===== config.mk =====
export PLATFORM = ihp-sg13g2
export DESIGN_NAME = noc_route_unit_xy
export DESIGN_NICKNAME = d
export VERILOG_FILES = /design/src/rtl/noc_pkg.sv /design/src/rtl/xy_route_calc.sv /design/src/rtl/noc_route_unit_xy.sv
export SDC_FILE = /design/constraint.sdc
export NUM_CORES = 1
export LEC_CHECK = 0
export ABC_CLOCK_PERIOD_IN_PS = 3400
export BUFFER_PORTS_ARGS = -buffer_cell sg13g2_buf_2
export CAP_MARGIN = 20
export CORE_ASPECT_RATIO = 0.5
export CORE_UTILIZATION = 50
export DETAILED_ROUTE_END_ITERATION = 7
export PLACE_DENSITY = 0.84
export SLEW_MARGIN = 10
export SYNTH_ARGS = -nofsm -noshare
export SYNTH_HDL_FRONTEND = slang
export SYNTH_SLANG_ARGS = --single-unit
export TNS_END_PERCENT = 5

===== constraint.sdc =====
create_clock -name clk -period 3.4 [get_ports clk]
set_input_delay 0.68 -clock clk [delete_from_list [all_inputs] [get_ports clk]]
set_output_delay 0.68 -clock clk [all_outputs]
set_load 0.01 [all_outputs]

===== src/rtl/noc_pkg.sv =====
// Shared definitions for the mesh router: port indices, default header layout
// and the one-hot port encoding used between routing stages and arbiters.
package noc_pkg;

   localparam int NUM_PORTS = 5;

   localparam int PORT_N  = 0;
   localparam int PORT_S  = 1;
   localparam int PORT_E  = 2;
   localparam int PORT_W  = 3;
   localparam int PORT_PE = 4;

   localparam int DEF_PKT_W    = 64;
   localparam int DEF_HOP_W    = 2;
   localparam int DEF_DIRX_BIT = 58;
   localparam int DEF_DIRY_BIT = 57;
   localparam int DEF_HOPX_LSB = 55;
   localparam int DEF_HOPY_LSB = 53;

   typedef logic [NUM_PORTS-1:0] port_oh_t;

   function automatic port_oh_t port_onehot(input int idx);
      return port_oh_t'(1) << idx;
   endfunction

endpackage


===== src/rtl/xy_route_calc.sv =====
// Combinational XY dimension-order route decision: picks the output port from
// the header and consumes one hop from the dimension being travelled.
module xy_route_calc
   import noc_pkg::*;
#(
   parameter int PKT_W    = DEF_PKT_W,
   parameter int HOP_W    = DEF_HOP_W,
   parameter int DIRX_BIT = DEF_DIRX_BIT,
   parameter int DIRY_BIT = DEF_DIRY_BIT,
   parameter int HOPX_LSB = DEF_HOPX_LSB,
   parameter int HOPY_LSB = DEF_HOPY_LSB
) (
   input  logic [PKT_W-1:0] hdr_in,
   output port_oh_t         port,
   output logic [PKT_W-1:0] hdr_out
);

   logic [HOP_W-1:0] hop_x;
   logic [HOP_W-1:0] hop_y;

   assign hop_x = hdr_in[HOPX_LSB +: HOP_W];
   assign hop_y = hdr_in[HOPY_LSB +: HOP_W];

   // X is exhausted before Y; a zero field is never decremented, so no underflow.
   always_comb begin
      port    = port_onehot(PORT_PE);
      hdr_out = hdr_in;
      if (hop_x != '0) begin
         port = hdr_in[DIRX_BIT] ? port_onehot(PORT_W) : port_onehot(PORT_E);
         hdr_out[HOPX_LSB +: HOP_W] = hop_x - HOP_W'(1);
      end else if (hop_y != '0) begin
         port = hdr_in[DIRY_BIT] ? port_onehot(PORT_S) : port_onehot(PORT_N);
         hdr_out[HOPY_LSB +: HOP_W] = hop_y - HOP_W'(1);
      end
   end

endmodule


===== src/rtl/noc_route_unit_xy.sv =====
// Per-input routing stage: pops the input FIFO, routes at enqueue time, holds
// up to DEPTH routed packets and offers the head to the output arbiters.
module noc_route_unit_xy
   import noc_pkg::*;
#(
   parameter int PKT_W    = DEF_PKT_W,
   parameter int HOP_W    = DEF_HOP_W,
   parameter int DIRX_BIT = DEF_DIRX_BIT,
   parameter int DIRY_BIT = DEF_DIRY_BIT,
   parameter int HOPX_LSB = DEF_HOPX_LSB,
   parameter int HOPY_LSB = DEF_HOPY_LSB,
   parameter int IN_PORT  = PORT_N,
   parameter int DEPTH    = 2,
   parameter int CNT_W    = 8
) (
   input  logic                 clk,
   input  logic                 reset,
   input  logic                 empty,
   input  logic [PKT_W-1:0]     in_packet,
   output logic                 rd_en,
   input  logic [NUM_PORTS-1:0] out_ready,
   output logic [NUM_PORTS-1:0] out_req,
   output logic [PKT_W-1:0]     out_packet,
   output logic                 err_drop,
   output logic [CNT_W-1:0]     err_cnt,
   output logic                 busy
);

   localparam logic [1:0] DEPTH_C = 2'(DEPTH);
   localparam logic       LAST_IDX = 1'(DEPTH - 1);

   port_oh_t         route_port;
   logic [PKT_W-1:0] route_pkt;
   logic             is_uturn;
   logic             push;
   logic             drop;
   logic             deq;
   logic             head_valid;
   logic             prev_ptr;

   logic [PKT_W-1:0] pkt_q  [DEPTH];
   port_oh_t         port_q [DEPTH];
   logic             rd_ptr;
   logic             wr_ptr;
   logic [1:0]       count;

   xy_route_calc #(
      .PKT_W    (PKT_W),
      .HOP_W    (HOP_W),
      .DIRX_BIT (DIRX_BIT),
      .DIRY_BIT (DIRY_BIT),
      .HOPX_LSB (HOPX_LSB),
      .HOPY_LSB (HOPY_LSB)
   ) u_calc (
      .hdr_in  (in_packet),
      .port    (route_port),
      .hdr_out (route_pkt)
   );

   // A packet that would leave through the side it came in on is discarded;
   // the PE side is exempt so a node may deliver to itself.
   assign is_uturn = (IN_PORT != PORT_PE) && (route_port == port_onehot(IN_PORT));

   // Pop is gated by reset so the FIFO is never drained while the queue is held clear.
   assign rd_en = !reset && !empty && (count < DEPTH_C);
   assign push  = rd_en && !is_uturn;
   assign drop  = rd_en && is_uturn;

   assign head_valid = (count != 2'd0);
   assign busy       = head_valid;
   assign out_req    = head_valid ? port_q[rd_ptr] : '0;
   assign deq        = |(out_req & out_ready);

   // The slot behind the read pointer is the last packet handed out; it is not
   // rewritten while the queue is empty, so it keeps out_packet stable.
   assign prev_ptr   = (rd_ptr == 1'b0) ? LAST_IDX : rd_ptr - 1'b1;
   assign out_packet = head_valid ? pkt_q[rd_ptr] : pkt_q[prev_ptr];

   function automatic logic next_ptr(input logic p);
      return (p == LAST_IDX) ? 1'b0 : p + 1'b1;
   endfunction

   always_ff @(posedge clk or posedge reset) begin
      if (reset) begin
         for (int i = 0; i < DEPTH; i++) begin
            pkt_q[i]  <= '0;
            port_q[i] <= '0;
         end
         wr_ptr <= 1'b0;
      end else if (push) begin
         pkt_q[wr_ptr]  <= route_pkt;
         port_q[wr_ptr] <= route_port;
         wr_ptr         <= next_ptr(wr_ptr);
      end
   end

   always_ff @(posedge clk or posedge reset) begin
      if (reset) begin
         rd_ptr <= 1'b0;
      end else if (deq) begin
         rd_ptr <= next_ptr(rd_ptr);
      end
   end

   always_ff @(posedge clk or posedge reset) begin
      if (reset) begin
         count <= 2'd0;
      end else begin
         case ({push, deq})
            2'b10:   count <= count + 2'd1;
            2'b01:   count <= count - 2'd1;
            default: count <= count;
         endcase
      end
   end

   always_ff @(posedge clk or posedge reset) begin
      if (reset) begin
         err_drop <= 1'b0;
         err_cnt  <= '0;
      end else begin
         err_drop <= drop;
         if (drop && (err_cnt != '1)) begin
            err_cnt <= err_cnt + 1'b1;
         end
      end
   end

endmodule


===== ihp-sg13g2_excerpts/config.mk =====
# Some lines of ihp-sg13g2/config.mk
# A value set with ?= is a default, which the design's own settings replace.
export DONT_USE_CELLS += \
sg13g2_lgcp_1 \
sg13g2_sighold \
sg13g2_slgcp_1 \
sg13g2_dfrbp_2
export CORE_MARGIN ?= 17.5
export PLACE_DENSITY ?= 0.65
export MIN_ROUTING_LAYER    ?= Metal2
export MAX_ROUTING_LAYER    ?= Metal5

===== ihp-sg13g2_excerpts/tech.lef =====
# Some lines of ihp-sg13g2/lef/sg13g2_tech.lef
LAYER Metal2
  TYPE ROUTING ;
  DIRECTION VERTICAL ;
  PITCH 0.48 ;
  WIDTH 0.20 ;
END Metal2
LAYER Metal3
  TYPE ROUTING ;
  DIRECTION HORIZONTAL ;
  PITCH 0.42 ;
  WIDTH 0.20 ;
END Metal3
LAYER Metal4
  TYPE ROUTING ;
  DIRECTION VERTICAL ;
  PITCH 0.48 ;
  WIDTH 0.20 ;
END Metal4
LAYER Metal5
  TYPE ROUTING ;
  DIRECTION HORIZONTAL ;
  PITCH 0.42 ;
  WIDTH 0.20 ;
END Metal5
# Some lines of ihp-sg13g2/lef/sg13g2_stdcell.lef
SITE CoreSite
  CLASS CORE ;
  SIZE 0.48 BY 3.78 ;
END CoreSite

===== ihp-sg13g2_excerpts/setRC.tcl =====
# Some lines of ihp-sg13g2/setRC.tcl
# Resistance in kohm and capacitance in pF, per um of wire. Final timing uses extracted values instead.
set_layer_rc -layer Metal2 -resistance 2.53519E-03 -capacitance 1.69121E-04
set_layer_rc -layer Metal3 -resistance 1.54329E-03 -capacitance 1.82832E-04
set_layer_rc -layer Metal4 -resistance 6.31424E-04 -capacitance 1.66454E-04
set_layer_rc -layer Metal5 -resistance 6.84051E-04 -capacitance 8.57431E-05
set_wire_rc -signal -resistance 2.07259E-03 -capacitance 1.73072E-04
set_wire_rc -clock -resistance 2.48603E-03 -capacitance 1.44812E-04

===== ihp-sg13g2_excerpts/cells.lib =====
/* Excerpt of the cell library that the flow read, with its values unchanged. It holds, for a
   selection of cell families, the type with the most instances after synthesis of run 1. Some cells
   of the worst setup path after synthesis of run 1 are included. Some of that path's arcs have
   their delay table, with only the index points near the path's slews and loads. Of an arc's
   conditions, only those that set its delay on the path are kept. Further tables are examples, with
   their first few index points only. Everything else is left out. */
/* ihp-sg13g2/lib/sg13g2_stdcell_typ_1p20V_25C.lib */
library (sg13g2_stdcell_typ_1p20V_25C) {
  delay_model : table_lookup;
  capacitive_load_unit (1,pf);
  leakage_power_unit : "1pW";
  time_unit : "1ns";
  voltage_unit : "1V";
  input_threshold_pct_fall : 50;
  input_threshold_pct_rise : 50;
  nom_temperature : 25;
  nom_voltage : 1.2;
  output_threshold_pct_fall : 50;
  output_threshold_pct_rise : 50;
  slew_lower_threshold_pct_fall : 20;
  slew_lower_threshold_pct_rise : 20;
  slew_upper_threshold_pct_fall : 80;
  slew_upper_threshold_pct_rise : 80;
  operating_conditions (sg13g2_stdcell_typ_1p20V_25C) {
    process : 1;
    temperature : 25;
    voltage : 1.2;
  }
  power_lut_template (POWER_7x7ds1) {
    variable_1 : input_transition_time;
    variable_2 : total_output_net_capacitance;
  }
  lu_table_template (TIMING_DELAY_7x7ds1) {
    variable_1 : input_net_transition;
    variable_2 : total_output_net_capacitance;
  }
  power_lut_template (passive_POWER_7x1ds1) {
    variable_1 : input_transition_time;
  }
  cell (sg13g2_buf_16) {
    area : 45.36;
    cell_leakage_power : 1385.39;
    pin (X) {
      direction : "output";
      function : "A";
    }
    pin (A) {
      direction : "input";
      capacitance : 0.0170499;
    }
  }
  cell (sg13g2_buf_4) {
    area : 14.5152;
    pin (X) {
      direction : "output";
      function : "A";
      timing () {
        related_pin : "A";
        timing_sense : positive_unate;
        timing_type : combinational;
        cell_rise (TIMING_DELAY_7x7ds1) {
          index_1 ("0.0186, 0.0966, 0.174");
          index_2 ("0.001, 0.0936");
          values ( \
            "0.0708627, 0.146472", \
            "0.112562, 0.189354", \
            "0.142069, 0.221334" \
          );
        }
      }
    }
    pin (A) {
      direction : "input";
      capacitance : 0.00370215;
    }
  }
  cell (sg13g2_buf_8) {
    area : 23.5872;
    pin (X) {
      direction : "output";
      function : "A";
      timing () {
        related_pin : "A";
        timing_sense : positive_unate;
        timing_type : combinational;
        cell_rise (TIMING_DELAY_7x7ds1) {
          index_1 ("0.0186, 0.0966, 0.174");
          index_2 ("0.001, 0.1872, 0.312");
          values ( \
            "0.0558704, 0.128711, 0.172578", \
            "0.0936785, 0.167695, 0.211413", \
            "0.118276, 0.194256, 0.23788" \
          );
        }
      }
    }
    pin (A) {
      direction : "input";
      capacitance : 0.00856578;
    }
  }
  cell (sg13g2_dfrbpq_1) {
    area : 48.9888;
    cell_leakage_power : 510.516;
    pin (Q) {
      direction : "output";
      function : "IQ";
    }
    pin (CLK) {
      direction : "input";
      capacitance : 0.00276968;
      internal_power () {
        rise_power (passive_POWER_7x1ds1) {
          index_1 ("0.0186, 0.0966");
          values ( \
            "0.0110468, 0.0106605" \
          );
        }
      }
    }
    pin (D) {
      direction : "input";
      capacitance : 0.00141962;
    }
    pin (RESET_B) {
      direction : "input";
      capacitance : 0.00508666;
    }
    ff (IQ,IQN) {
      clear : "RESET_B'";
      clocked_on : "CLK";
      next_state : "D";
    }
  }
  cell (sg13g2_mux2_1) {
    area : 18.144;
    cell_leakage_power : 246.339;
    pin (X) {
      direction : "output";
      function : "(!S*A0)+(S*A1)";
      timing () {
        related_pin : "S";
        timing_sense : negative_unate;
        timing_type : combinational;
        when : "(A0 * !A1)";
        cell_fall (TIMING_DELAY_7x7ds1) {
          index_1 ("0.0186, 0.0966, 0.174");
          index_2 ("0.001, 0.0234");
          values ( \
            "0.138607, 0.204684", \
            "0.171992, 0.237997", \
            "0.193266, 0.259153" \
          );
        }
      }
      internal_power () {
        related_pin : "S";
        rise_power (POWER_7x7ds1) {
          index_1 ("0.0186, 0.0966, 0.174");
          index_2 ("0.001, 0.0234");
          values ( \
            "0.00907677, 0.00945737", \
            "0.00898543, 0.00934673", \
            "0.00895423, 0.00924473" \
          );
        }
      }
    }
    pin (A0) {
      direction : "input";
      capacitance : 0.00278055;
    }
    pin (A1) {
      direction : "input";
      capacitance : 0.00288461;
    }
    pin (S) {
      direction : "input";
      capacitance : 0.00505031;
    }
  }
  cell (sg13g2_nand2_1) {
    area : 7.2576;
    cell_leakage_power : 81.2456;
    pin (Y) {
      direction : "output";
      function : "!(A*B)";
    }
    pin (A) {
      direction : "input";
      capacitance : 0.00288593;
    }
    pin (B) {
      direction : "input";
      capacitance : 0.00297812;
    }
  }
  cell (sg13g2_nand2b_2) {
    area : 14.5152;
    pin (Y) {
      direction : "output";
      function : "!(!A_N*B)";
      timing () {
        related_pin : "A_N";
        timing_sense : positive_unate;
        timing_type : combinational;
        cell_rise (TIMING_DELAY_7x7ds1) {
          index_1 ("0.0186, 0.0966");
          index_2 ("0.001, 0.0468, 0.078");
          values ( \
            "0.0679004, 0.13623, 0.179769", \
            "0.107314, 0.176272, 0.219833" \
          );
        }
      }
    }
    pin (A_N) {
      direction : "input";
      capacitance : 0.00219968;
    }
    pin (B) {
      direction : "input";
      capacitance : 0.00561566;
    }
  }
  cell (sg13g2_nor2_1) {
    area : 7.2576;
    cell_leakage_power : 82.9235;
    pin (Y) {
      direction : "output";
      function : "!(A+B)";
    }
    pin (A) {
      direction : "input";
      capacitance : 0.00304068;
    }
    pin (B) {
      direction : "input";
      capacitance : 0.00291906;
    }
  }
  cell (sg13g2_o21ai_1) {
    area : 9.072;
    pin (Y) {
      direction : "output";
      function : "!((A1+A2)*B1)";
      timing () {
        related_pin : "A2";
        timing_sense : negative_unate;
        timing_type : combinational;
        cell_rise (TIMING_DELAY_7x7ds1) {
          index_1 ("0.0186, 0.0966");
          index_2 ("0.001, 0.0234");
          values ( \
            "0.0584838, 0.216364", \
            "0.0878974, 0.251992" \
          );
        }
      }
    }
    pin (A1) {
      direction : "input";
      capacitance : 0.00337155;
    }
    pin (A2) {
      direction : "input";
      capacitance : 0.0033406;
    }
    pin (B1) {
      direction : "input";
      capacitance : 0.00320963;
    }
  }
  cell (sg13g2_or3_2) {
    area : 14.5152;
    pin (X) {
      direction : "output";
      function : "(A+B+C)";
      timing () {
        related_pin : "A";
        timing_sense : positive_unate;
        timing_type : combinational;
        cell_fall (TIMING_DELAY_7x7ds1) {
          index_1 ("0.0186, 0.0966");
          index_2 ("0.001, 0.0468");
          values ( \
            "0.167108, 0.257825", \
            "0.194383, 0.285691" \
          );
        }
      }
    }
    pin (A) {
      direction : "input";
      capacitance : 0.00258569;
    }
    pin (B) {
      direction : "input";
      capacitance : 0.00252154;
    }
    pin (C) {
      direction : "input";
      capacitance : 0.00239671;
    }
  }
}

# After elaboration in Yosys (flattened, before gate mapping)
# Cells that the tools add are included.
# op_classes
order_cmp,5
muxes,28
n_addsub,8
n_bitwise,4
n_reduce_logical,14
n_eq_ne,4
# ops
op,count
2-to-1 mux 64 bit,8
bitwise mux 128 bit,1
demux 64 bit (select 1 bit),1
2-to-1 mux 5 bit,7
bitwise mux 10 bit,1
"adder 8 x 1 -> 8 bit, second input constant",1
2-to-1 mux 2 bit,4
"inequality test 8 bit, second input constant",1
nonzero test 2 bit,4
"greater-or-equal comparator 2 bit, second input constant",3
logical AND 1 bit,6
NOT 1 -> 2 bit,3
"subtractor 2 x 1 -> 2 bit, second input constant",3
AND 5 bit,1
demux 5 bit (select 1 bit),1
"equality test 5 x 1 -> 1 bit, second input constant",1
OR reduction 5 bit,1
2-to-1 mux 4 bit,1
case mux 2 bit (2 select lines),1
logical NOT 1 bit,3
2-to-1 mux 1 bit,3
"adder 1 bit, second input constant",2
"adder 2 x 1 -> 2 bit, second input constant",1
"equality test 2 x 1 -> 1 bit, second input constant",1
4 further kinds,4
# totals
out_inout_bits,80
wordCells,72
register_bits,151
inputBits,72

# Depth between registers and ports, before layout
# Gate-level depths: netlist of run 1.
# logic_depth
depth_word,9
mapped_depth,9
depth_no_buf,6

# Modules after synthesis
# A second synthesis of run 1 with hierarchy kept.
# unflattened
hier_cells,517
area_unflattened_um2,12795.1
# by_module_without_submodules
mod,seq_area_each_um2,cells_each,n_inst,area_per_inst_um2
noc_route_unit_xy,7397.3,443,1,12225.4
xy_route_calc,0.0,74,1,569.7

# Worst setup path before layout of run 1
# OpenSTA, ideal clock, no wires.
# synth_timing
kind,input-to-reg
from,in in_packet[57]
to,reg pkt_q[64] (netlist bit)
setup_time_ns,0.122
required_time_ns,3.278
n_path_buf,3
stages,7
slack_ns,1.778
arrival_ns,1.500
cell_sequence,or3_2 > o21ai_1 > buf_4 > nand2b_2 > buf_8 > buf_8 > mux2_1
# synth_between
elab_chain_cells,6
# synth_rtl
item,line,text
start: declaration,noc_route_unit_xy.sv:19,"input logic [PKT_W-1:0] in_packet,"
2-to-1 mux 2 bit,xy_route_calc.sv:32,port = hdr_in[DIRY_BIT] ? port_onehot(PORT_S) : port_onehot(PORT_N);
2-to-1 mux 5 bit,xy_route_calc.sv:31,end else if (hop_y != '0) begin
2-to-1 mux 5 bit,xy_route_calc.sv:28,if (hop_x != '0) begin
equality test 5 x 1 -> 1 bit,noc_route_unit_xy.sv:62,assign is_uturn = (IN_PORT != PORT_PE) && (route_port == port_onehot(IN_PORT));
logical NOT 1 bit,noc_route_unit_xy.sv:66,assign push = rd_en && !is_uturn;
logical AND 1 bit,noc_route_unit_xy.sv:66,
end signal: indexed assignment,noc_route_unit_xy.sv:91,pkt_q[wr_ptr] <= route_pkt;
end: declaration,noc_route_unit_xy.sv:41,logic [PKT_W-1:0] pkt_q [DEPTH];
# Every way passes these cells.
# A chain may end at the register's enable or synchronous reset.

# Worst setup path after layout of run 1
# layout_timing
from,reg count[1]
to,out out_packet[58]
# layout_between
elab_chain_cells,2
# layout_rtl
item,line,text
start: declaration,noc_route_unit_xy.sv:45,logic [1:0] count;
start signal: assignment,noc_route_unit_xy.sv:110,2'b10: count <= count + 2'd1;
start signal: assignment,noc_route_unit_xy.sv:111,2'b01: count <= count - 2'd1;
start signal: assignment,noc_route_unit_xy.sv:112,default: count <= count;
nonzero test 2 bit,noc_route_unit_xy.sv:69,assign head_valid = (count != 2'd0);
2-to-1 mux 64 bit,noc_route_unit_xy.sv:77,assign out_packet = head_valid ? pkt_q[rd_ptr] : pkt_q[prev_ptr];
end: declaration,noc_route_unit_xy.sv:23,"output logic [PKT_W-1:0] out_packet,"
# Every way passes these cells.

# Cells and area after synthesis of run 1, for the excerpt's cell types
# synth_cells_by_type
cell_type,count,area_um2
mux2_1,196,3556.2
dfrbpq_1,151,7397.3
buf_16,11,499.0
buf_4,10,145.2
nand2_1,10,72.6
nor2_1,10,72.6
o21ai_1,9,81.6
buf_8,4,94.3
or3_2,2,29.0
nand2b_2,1,14.5
types not in the excerpt (20),58,629.6
all cells,462,12591.9

# Worst setup path after synthesis of run 1, arc by arc
# OpenSTA, ideal clock, no wires.
# synth_path_start
kind,input-to-reg
port_arrival_ns,0.6800
# synth_arcs
cell_type,arc,edge_in_out,in_slew_ns,output_load_pF,arc_delay_ns,t_out_ns
or3_2,A to X,fall to fall,0.0000,0.0116,0.1816,0.8616
o21ai_1,A2 to Y,fall to rise,0.0544,0.0039,0.0925,0.9541
buf_4,A to X,rise to rise,0.0795,0.0208,0.1198,1.0738
nand2b_2,A_N to Y,rise to rise,0.0401,0.0087,0.0903,1.1642
buf_8,A to X,rise to rise,0.0363,0.0913,0.0999,1.2641
buf_8,A to X,rise to rise,0.0586,0.0376,0.0897,1.3537
mux2_1,S to X,rise to fall,0.0337,0.0014,0.1463,1.5001
# synth_path_end
arrival_ns,1.5001
required_time_ns,3.2783
slack_ns,1.7782

==> flow_results.org, run 1 <==
** Timing
- Unrepaired setup endpoints after global routing :: no
- The number of hold-slack violations in the final timing report is 0.
- The max-fanout violation count is 1.
- Setup violations remaining at the end of the flow were counted as 0.
- Adding up every negative setup slack in the final design gives 0 ps.
- Clock skew :: between 3 and 4 ps
- The worst pin sits at a relative slew slack of between 70% and 80%.
- Final slew viol count :: 0
- Fmax :: slightly below 400 MHz
- Final period utilization :: 76.4%
- Slew at the pin with the worst max-slew slack :: between 500 and 600 ps
- Crit path time final :: approximately 2600 ps

** Layout
- Layout fillers :: 1140
- Number of nets in the finished design :: just under 800
- For this run, the number of standard cells in the final layout without fillers is ~710.
- Share of layout cells above drive strength 1 :: between 20% and 30%
- 0 antenna diodes ended up in the layout.
- The area growth from synthesis to layout is 20.7%.

** Route
- Detailed routing inserted a total of 4294 vias.
- Count of TritonRoute iterations in the first routing pass :: 4
- Vias per std cell :: 6.09
- Number of DRC markers after the initial detailed-route iteration :: slightly above 200
- In the routed design, unresolved DRC markers number 0.
- DRT antenna net count :: 0
- Detailed-route wire length per cell :: between 30 and 40 µm
- Wires add up to between 20000 and 25000 µm.

** Clock tree
- H-tree levels :: 5
- In this run the clock root is driven by a buf_8.
- In this run the post-CTS setup repair buffer count came out at 0.
- In this run, post-CTS hold repair placed 0 buffers.
- Number of CTS-inserted buffers :: 49
- The clock reaches the later pin of the worst-skew pair after between 300 and 400 ps.
- Clock sink count :: 151
- CTS tree :: built
- Clock tree buffer depth :: 3
- Clock-pin slew was measured on the worst setup and hold paths at roughly 30 ps.
- Number of gates resized after cts :: 0

** GRT
- Initial antenna violation count :: 0
- Global routing consumed, over all layers together, 7.89% of the routing resources.
- Maximum number of pins on one net before global-route repair :: 17
- Wire length of the first global-routing pass :: about 35000 µm
- Number of global-route vias before repair :: roughly 4.8k
- Residual overflow from global routing :: 0

** Die
- IO Pins :: 152
- The die covers approximately 38000 µm².
- The die is 147 µm tall.
- Width of the chip :: about 260 µm
- Tapcells :: 0
- Initial Utilization :: slightly above 50%
- Area of the core region :: ~25000 µm²
- The floorplan has 29 rows.

** Logic synthesis
- Biggest area contributors in the synthesized netlist :: dfrbpq_1, mux2_1, buf_16, buf_4, xnor2_1
- After synthesis, flip-flops and latches occupy about 59% of the total area.
- Total of warnings raised by yosys :: 1
- Synthesized instance count :: between 400 and 500
- Top_reg_cell synth :: dfrbpq_1
- Synth Register Bits :: about 150
- Unique cell type count in the Yosys netlist :: 30
- Netlist area before placement :: about 13000 µm²
- A synthesized cell averages about 27 µm².
- The synthesized design spends more area on one cell type than any other, namely dfrbpq_1.
- Nets in the synthesized netlist :: about 530
- Portion of synthesized cell area occupied by the leading cell type :: between 50 and 60%

** Run status
- The checks that failed: max-fanout violations.
- Result of the run :: finished, violations left

** Pwr
- Peak VDD IR :: 5070 µV
- Power spread over the standard cell area amounts to between 500 and 600 nW/µm².
- For this design the static power due to leakage is 718 nW.
- Design Power :: about 8.0 mW

** Min path
- The worst hold path begins at port_q[5].
- Classification of the worst-slack hold path :: reg2reg

** Setup path
- The worst setup path is captured at an output pin.
- The worst register-to-register path begins at count[1].
- Data on the critical path arrives at its endpoint at 1920 ps.
- In this run the worst path has a maximum fanout of 8.
- CP startpoint :: count[1]
- Data required time of the critical path :: 2720 ps
- STA classifies the critical path startpoint as a register.
- The critical path is of the reg2out type.

** Placement
- Post-placement cell count :: approximately 650
- Detailed placement ended at an HPWL of approximately 17000 µm.
- Routability-driven placement finished with a final weighted congestion of ~0.48.
- Port-buffer cells :: ~150

** Flow run
- Max Cap Viol :: 0
-- placed cells by master (no fill, tap or decap), types with 2 or more instances in the layout --
cell / count
a21o_1: 2
a21oi_1: 4
and2_1: 7
and3_1: 4
buf_1: 60
buf_16: 16
buf_2: 151
buf_8: 33
dfrbpq_1: 151
inv_1: 13
inv_2: 2
mux2_1: 196
mux2_2: 2
nand2_1: 10
nand2b_1: 4
nand3_1: 3
nor2_1: 10
nor2b_1: 4
nor3_1: 5
o21ai_1: 9
or3_2: 2
xnor2_1: 8
xor2_1: 2
-- layout make-up --
type	instances	area, µm²	area share [%]
inverters	7	47.2	0.310
flip-flops and latches	151	7400	48.7
clock inverters	9	49.0	0.322
clock buffers	49	1500	9.89
multi-input cells	278	4400	28.9
repair buffers	211	1810	11.9
-- power breakdown --
group	internal [mW]	switching, mW	total (mW)
clock	1.40	0.607	2.01
combinational	1.34	0.923	2.27
sequential	3.49	0.272	3.76
total	6.24	1.80	8.04
-- registers in the layout (all words and copies together), names as in the netlist --
register,flops
port_q,10
pkt_q,128
count,2
err_cnt,8
err_drop,1
wr_ptr,1
rd_ptr,1
-- worst max-delay path, stage by stage (launching register included) --
cell and delay [ps]:
dfrbpq_1 200, nor2_1 190, xnor2_1 280, buf_1 290, buf_1 270, mux2_1 230, buf_2 90
-- layer usage --
metal	track usage (%)	up-vias	routed length, µm
Metal5	0	-	1
Metal4	0.163	2	236
Metal3	10.7	27	8340
Metal2	22.3	2030	14000
Metal1	-	2235	-
-- kinds of logic (layout without fill, tap and decap cells) --
logic type                after synthesis  after routing  share of synthesized area (%)
xor gates and xnor gates               10             10                           1.15
and+or+nand+nor                        54             54                           3.99
DFF                                   151            151                           58.7
muxes                                 198            198                           28.6
buffers and inverters                  33            276                           6.30
AOI/OAI and AO/OA                      16             16                           1.25
-- cells in the mapped netlist (5+ instances only) --
library cell and instances:
dfrbpq_1 151, inv_1 5, nand2_1 10, nor2_1 10
buf_16 11, xnor2_1 8, and2_1 7, nor3_1 5
o21ai_1 9, mux2_1 196, buf_4 10
-- through the flow --
stage | hold slack (ps) | util (%) | setup slack, ps | area (µm²)
2_1_floorplan | 255 | - | 1200 | 12600
3_3_place_gp | 264 | 55.6 | 1110 | 13700
3_5_place_dp | 267 | 55.6 | 1060 | 13700
4_1_cts | 274 | 61.9 | 771 | 15200
5_1_grt | 286 | 61.9 | 637 | 15200
6_report | 272 | 61.9 | 802 | 15200
-- path summary, 6_finish.rpt --
kind	endpoint	slack, ps	cells after the start
hold / removal	port_q[5]	270	1
setup reg to reg	pkt_q[123]	1670	6
max in group asynchronous	pkt_q[23]	2000	5
min in group asynchronous	port_q[9]	590	2
hold reg to reg	port_q[5]	270	1
setup / recovery	out_packet[58]	800	6
Note: power is estimated with default switching activity, not from simulation.
==> run 2: changes to the inputs <==
--- a/config.mk
+++ b/config.mk
@@ -5,7 +5,7 @@
 export SDC_FILE = /design/constraint.sdc
 export NUM_CORES = 1
 export LEC_CHECK = 0
-export ABC_CLOCK_PERIOD_IN_PS = 3400
+export ABC_CLOCK_PERIOD_IN_PS = 2150
 export BUFFER_PORTS_ARGS = -buffer_cell sg13g2_buf_2
 export CAP_MARGIN = 20
 export CORE_ASPECT_RATIO = 0.5
==> constraint.sdc (replaced) <==
create_clock -name clk -period 2.15 [get_ports clk]
set_input_delay 0.43 -clock clk [delete_from_list [all_inputs] [get_ports clk]]
set_output_delay 0.43 -clock clk [all_outputs]
set_load 0.01 [all_outputs]
==> run 2 against run 1 <==
Critical path type unchanged. Critical path depth unchanged. Global-route usage decreased by 0.24 points. Routed wire length decreased by 1.9%. Non-clock buffer count increased by 5. Critical endpoint is now out_packet[53]. Final cell count increased by 0.71%. First-iteration DRC count decreased by 28%. Hold slack got worse by 3.3 ps. Clock skew about the same. Core utilization increased by 0.50 points. Die area unchanged. Combinational power increased by 59%. The flow still finishes with violations (max-fanout violations).
==> flow_results.org, run 2 (synthesis results as in run 1) <==
** Run status
- The flow ran to the end, but the final reports show violations.
- The final reports fail on max-fanout violations.

** Timing
- Setup repair after global routing left no endpoint under its margin.
- Post-route worst hold slack :: about 270 ps
- Max-fanout violation count :: 1
- Final slew viol count :: 0
- Setup Total Neg Slack :: 0 ps
- The number of hold-slack violations in the final timing report came to 0.
- Clock skew :: around 3.6 ps
- Setup violators final :: 0
- Max-Slew Margin vs Limit :: between 80% and 90%
- Crit path time final :: around 2000 ps
- Slew at the pin with the worst max-slew slack :: slightly below 300 ps
- Final period utilization :: a little over nine tenths
- Fmax :: between 400 and 500 MHz

** Die
- From bottom edge to top edge, the die measures around 150 µm.
- The core region is about 25000 µm².
- Site Rows :: 29
- The die is 259 µm wide.
- Tapcells :: 0
- Die area :: roughly 38000 µm²
- The initial utilization of the core area, before any placement, comes to about half.
- Pin placement for this block handled between 150 and 200 I/O pins.

** Clock tree
- CTS tree :: built
- Number of CTS-inserted buffers :: 49
- Clock tree buffer depth :: 3
- Root buffer selected by CTS :: buf_8
- Buffer count from post-CTS setup fixing :: 0
- The clock tree synthesis step divided the H-tree into 5 levels.
- Clock Pin Slew Worst Setup and Hold Paths :: 30 ps
- Worst-skew pair later-pin latency :: roughly 360 ps
- Total of hold buffers inserted after clock tree synthesis :: 0
- Clock tree synthesis found a total of 151 sinks.

** Setup path
- Top cell by count, worst path :: buf_2
- The number of buffers and inverters on the critical path is 3.
- Kind of cell with the highest combined delay on the critical path :: buffers and inverters
- Largest fanout of any net on the critical path :: 8
- Tracing the worst setup path back leads to its startpoint at count[0].
- Critical Path AT :: around 1600 ps
- Data required time of the critical path :: approximately 1700 ps
- For this run, the slowest stage of the critical path takes between 200 and 250 ps.
- Cell-by-cell listing of the critical path :: nor2_1, xnor2_1, buf_2, buf_2, mux2_1, buf_2
- Type of element capturing the critical path :: output pin
- Crit Path Class :: reg2out
- The worst setup path is launched from a register.
- Critical-path top delay cell :: mux2_1
- Worst flop-to-flop path startpoint :: count[1]

** Placement
- Placed cell areas :: between 10000 and 15000 µm²
- Buffers placed on the I/O ports in this run total 151.
- Half-perimeter wire length of the detailed placement result :: between 15000 and 20000 µm
- Routability-driven placement finished with a final weighted congestion of a little under 0.5.

** Layout
- Leading cell type in the layout, fill and taps excluded :: mux2_1
- Layout overhead on the synthesized area :: 21.7%
- The largest registers in the layout are pkt_q x128, port_q x10, err_cnt x8.
- Share of layout cells above drive strength 1 :: about a third
- Cells fill just over 60% of the core in the end.
- Number of nets in the finished design :: slightly below 800
- Across the whole layout, storage elements account for roughly 7400 µm².
- Total area of multi-input combinational cells :: approximately 4400 µm²
- Layout fillers :: 1137
- Cell area after layout :: roughly 15000 µm²
- The library cells used most frequently in the layout, excluding fill and tap cells, are mux2_1, buf_2, dfrbpq_1, buf_1, buf_8.
- Largest register by flop count :: pkt_q
- The register with the most flip-flops in the layout has 128 of them.
- Inserted Diodes :: 0

** GRT
- Initial antenna violation count :: 0
- Overall global routing resource usage :: between 7 and 8%
- Number of global-route vias before repair :: ~4.8k
- The first global-routing pass estimated about 35000 µm of wire.
- Residual overflow from global routing :: 0
- Entering global routing, the biggest net connects 17 pins.

** Min path
- Worst min-delay path startpoint :: in_packet[14]
- The tightest min-delay check is of the in2reg type.

** Pwr
- Power density normalized to cell area :: between 800 and 900 nW/µm²
- Combinational logic is responsible for between 20% and 30% of the overall power.
- Sequential share of power :: around 47%
- Internal power component :: between 9 and 10 mW
- Switching power of the nets :: 2.82 mW
- Summed over all cells, the static leakage comes to 712 nW.
- Peak VDD IR :: a little over 6000 µV
- Switching Fraction :: between 20% and 30%
- Clock power frac :: 24.9%
- The design draws between 10 and 15 mW.

** Route
- DRT antenna net count :: 0
- For this run, design rule violations remaining after detail routing come to 0.
- Via count :: 4248
- Total wire length after detailed routing :: 22100 µm
- The pre-antenna-repair detailed-routing pass consisted of 4 iterations.
- Detailed-route wire length per cell :: ~31 µm
- Vias per std cell :: between 5 and 6
- The detailed router finished its first iteration with roughly 150 violations.

** Flow run
- The tool flagged a number of max-cap violations equal to 0.
## run 2: what timing repair did
item                                    CTS  global route
gates resized for setup                   4             5
gates cloned                              0             0
endpoints found under the setup margin   31            55
## run 2: worst paths after layout
| check | to | slack [ps] | cells past startpoint |
|---|---|---|---|
| setup / recovery | out_packet[53] | 110 | 6 |
| hold / removal | pkt_q[14] | 270 | 2 |
| setup reg to reg | pkt_q[127] | 690 | 7 |
| hold reg to reg | port_q[5] | 270 | 1 |
| max in group asynchronous | pkt_q[106] | 1140 | 5 |
| min in group asynchronous | wr_ptr | 340 | 2 |
## run 2: power by group through the flow
stage / clock network (mW) / registers [mW] / logic [mW]
floorplan: 0 / 5.83 / 2.49
global placement: 0 / 5.94 / 3.56
detailed placement: 0 / 5.98 / 3.61
CTS: 3.19 / 5.96 / 3.65
global route: 3.33 / 6.05 / 3.90
finish: 3.17 / 5.95 / 3.61
## run 2: layout make-up
cell class	count	area share (%)
inverters	7	0.308
clock inverters	9	0.320
multi-input cells	278	28.7
repair buffers	216	12.6
flip-flops and latches	151	48.3
clock buffers	49	9.81
## run 2: per-layer routing
metal | GRT usage (%) | part of all wire [%] | vias up | wire length, µm
Metal1 | - | - | 2257 | -
Metal3 | 10.9 | 39 | 45 | 8530
Metal2 | 21.0 | 60 | 1946 | 13200
Metal5 | 0 | 0 | - | 0
Metal4 | 0 | 1.6 | 0 | 354
## run 2: through the flow
| stage | cells | setup slack, ps |
|---|---|---|
| finish | 710 | 113 |
| global route | 710 | 7.15 |
| CTS | 710 | 0.221 |
| detailed placement | 652 | 357 |
| global placement | 652 | 402 |
| floorplan | 462 | 200 |
==> run 3: changes to the inputs <==
--- a/config.mk
+++ b/config.mk
@@ -8,10 +8,12 @@
 export ABC_CLOCK_PERIOD_IN_PS = 2150
 export BUFFER_PORTS_ARGS = -buffer_cell sg13g2_buf_2
 export CAP_MARGIN = 20
+export CELL_PAD_IN_SITES_DETAIL_PLACEMENT = 0
+export CELL_PAD_IN_SITES_GLOBAL_PLACEMENT = 1
 export CORE_ASPECT_RATIO = 0.5
-export CORE_UTILIZATION = 50
+export CORE_UTILIZATION = 42
 export DETAILED_ROUTE_END_ITERATION = 7
-export PLACE_DENSITY = 0.84
+export PLACE_DENSITY = 0.83
 export SLEW_MARGIN = 10
 export SYNTH_ARGS = -nofsm -noshare
 export SYNTH_HDL_FRONTEND = slang
==> run 3 against run 2 <==
The run still ends with max-fanout violations unresolved. Sequential cell count did not move. Largest power group unchanged. Sequential power is essentially flat. Clock-buffer cell count did not move. Critical path depth up 1. Worst setup slack improved by 100 ps. Hold slack got worse by 2.4 ps. Critical endpoint is now out_packet[32]. Power is 0.32% higher. Highest routed layer unchanged. Maximum frequency increased by 5.2%. Global-route usage shrank 0.72 points.
==> flow_results.org, run 3 (synthesis results as in run 1) <==
** Timing
- The max-fanout violation count came to 1.
- Setup violators final :: 0
- Setup Total Neg Slack :: 0 ps
- Fmax :: approximately 520 MHz
- Of the available clock period, the critical path in the final layout requires 90.1%.
- Setup repair after global routing left no endpoint under its margin.
- Slew at the pin with the worst max-slew slack :: a little under 300 ps
- Max-Slew Margin vs Limit :: 88.2%
- Post-route worst hold slack :: 266 ps
- Clock skew :: approximately 4.6 ps
- The final max-slew violation count is 0.
- The number of hold-slack violations in the final timing report came to 0.
- Crit path time final :: just under 2000 ps

** Layout
- Cell area after layout :: between 15000 and 20000 µm²
- Compared with the post-synthesis result, the final layout area differs by 21.7%.
- Number of nets in the finished design :: 778
- Commonest cells after routing, fill and taps aside :: mux2_1, buf_2, dfrbpq_1, buf_1, buf_8
- In the final layout, the registers with the most flip-flops are pkt_q x128, port_q x10, err_cnt x8.
- The post-route netlist has 32.5% of its cells at a drive strength greater than 1.
- Inserted Diodes :: 0
- Largest register by flop count :: pkt_q
- The register with the most flip-flops in the layout has approximately 130 of them.
- Leading cell type in the layout, fill and taps excluded :: mux2_1

** Min path
- Classification of the worst-slack hold path :: in2reg

** Setup path
- Critical path launch point type :: register
- Critical path destination :: out_packet[32]
- Data required time of the critical path :: between 1500 and 2000 ps
- Slack of the worst reg-to-reg path :: 700 ps
- In this run the worst setup path begins at count[0].
- Of all nets on the critical path, the largest fanout is 8.
- FF-to-FF path depth :: 7
- The worst setup path is of the reg2out kind.
- Type of element capturing the critical path :: output pin
- The startpoint identified for the worst register-to-register timing path is count[1].
- Reg-to-reg critical path endpoint :: pkt_q[114]
- Critical Path AT :: 1510 ps

** Die
- Site Rows :: 32
- Initial Utilization :: between 40% and 50%
- Area of the core region :: slightly below 30000 µm²
- Die area :: 44100 µm²
- In this run the horizontal extent of the chip is approximately 280 µm.
- IO Pins :: about 150
- Die span in y :: approximately 160 µm
- Tap insertion was completed with 0 tapcells.

** Flow run
- Across the run, the number of max-cap violations was 0.

** GRT
- For this run, the total global-route usage over all layers was measured as between 6 and 7%.
- Summed over all layers, the global routing overflow is 0.
- Wire length of the first global-routing pass :: 35400 µm
- Initial antenna violation count :: 0
- Entering global routing, the biggest net connects 17 pins.
- Number of global-route vias before repair :: about 4.8k

** Route
- In the routed layout, each cell is associated on average with a via count of 5.85.
- Via count :: roughly 4.2k
- The detail route stage leaves a number of antenna-violating nets equal to 0.
- The pre-antenna-repair detailed-routing pass consisted of 4 iterations.
- After detailed routing, the average wire length per cell comes to 31.7 µm.
- In the routed design, unresolved DRC markers number 0.
- Total wire length after detailed routing :: around 23000 µm
- Number of DRC markers after the initial detailed-route iteration :: between 150 and 200

** Clock tree
- Clock Pin Slew Worst Setup and Hold Paths :: 20 ps
- Number of CTS-inserted buffers :: 49
- CTS built an H-tree with a depth of 5.
- The tree built by TritonCTS fans out to approximately 150 sinks.
- Worst-skew pair later-pin latency :: about 360 ps
- The cell sitting at the root of the clock tree is a buf_8.
- TritonCTS built the clock tree.
- Counting along the longest clock path gives a buffer depth of 3.
- For this design, the CTS-stage hold fixing added 0 buffers.

** Placement
- The HPWL after detailed placement is between 15000 and 20000 µm.
- During placement, the flow inserted port buffers numbering between 150 and 200.
- Placed cell areas :: 13700 µm²
- At the end of routability-driven placement, the weighted congestion stood at around 0.47.

** Run status
- Result of the run :: finished, violations left
- Violations in the final reports :: max-fanout violations

** Pwr
- Switching Fraction :: about 22%
- Sequential share of power :: between 40 and 50%
- In this run, the clock network consumes between 20 and 25% of the power.
- Power density normalized to cell area :: between 800 and 900 nW/µm²
- Comb power frac :: between 20% and 30%
- Leak :: ~1000 nW
- The worst-case IR drop observed on VDD is approximately 13000 µV.
- Cell internal power was estimated by the tool at 9.94 mW.
- Switching power of the nets :: around 2.8 mW
==> run 3: what timing repair did <==
action	4_1_cts	5_1_grt
setup buffers	3	0
resized for setup	0	2
pin swaps	1	0
endpoints found under the setup margin	1	35
==> run 3: worst min path at each step <==
stage / from / end / slack, ps / depth (start not counted)
CTS: in_packet[42] / pkt_q[106] / 240 / 2
detailed placement: port_q[5] / port_q[5] / 270 / 1
floorplan: port_q[0] / port_q[0] / 250 / 1
global placement: port_q[0] / port_q[0] / 270 / 1
finish: in_packet[42] / pkt_q[106] / 270 / 2
global route: in_packet[42] / pkt_q[106] / 230 / 2
==> run 3: layout make-up <==
cell class,instances,area [µm²]
clock buffers,49,1500
clock inverters,9,49.0
fillers,1579,14200
inverters,7,47.2
multi-input cells,278,4410
flip-flops and latches,151,7400
repair buffers,219,1920
==> run 3: worst max-delay path, stage by stage, from the launching register on <==
cell and delay [ps]:
dfrbpq_1 200, nor2_2 120, xnor2_1 130, buf_1 140, buf_8 110, buf_2 150
mux2_1 200, buf_2 90
==> run 3: layer usage <==
metal / part of all wire [%] / global-route usage [%] / wire length (µm)
Metal4: 0.69 / 0 / 157
Metal5: 0 / 0 / 0
Metal2: 63 / 19.4 / 14200
Metal3: 36 / 9.51 / 8260
==> run 3: power by group through the flow <==
stage	Sequential [mW]	Clock [mW]	Combinational, mW
6_report	5.96	3.17	3.64
5_1_grt	6.07	3.34	3.95
4_1_cts	5.97	3.20	3.69
3_5_place_dp	6.00	0	3.65
3_3_place_gp	5.98	0	3.62
2_1_floorplan	5.83	0	2.49
==> run 3: stage by stage <==
step	setup WS (ps)	std cells	util, %	total power [mW]
floorplan	200	462	-	8.32
global route	57.0	713	51.9	13.4
global placement	458	652	46.5	9.59
CTS	118	713	51.8	12.9
detailed placement	394	652	46.5	9.65
finish	213	713	51.9	12.8
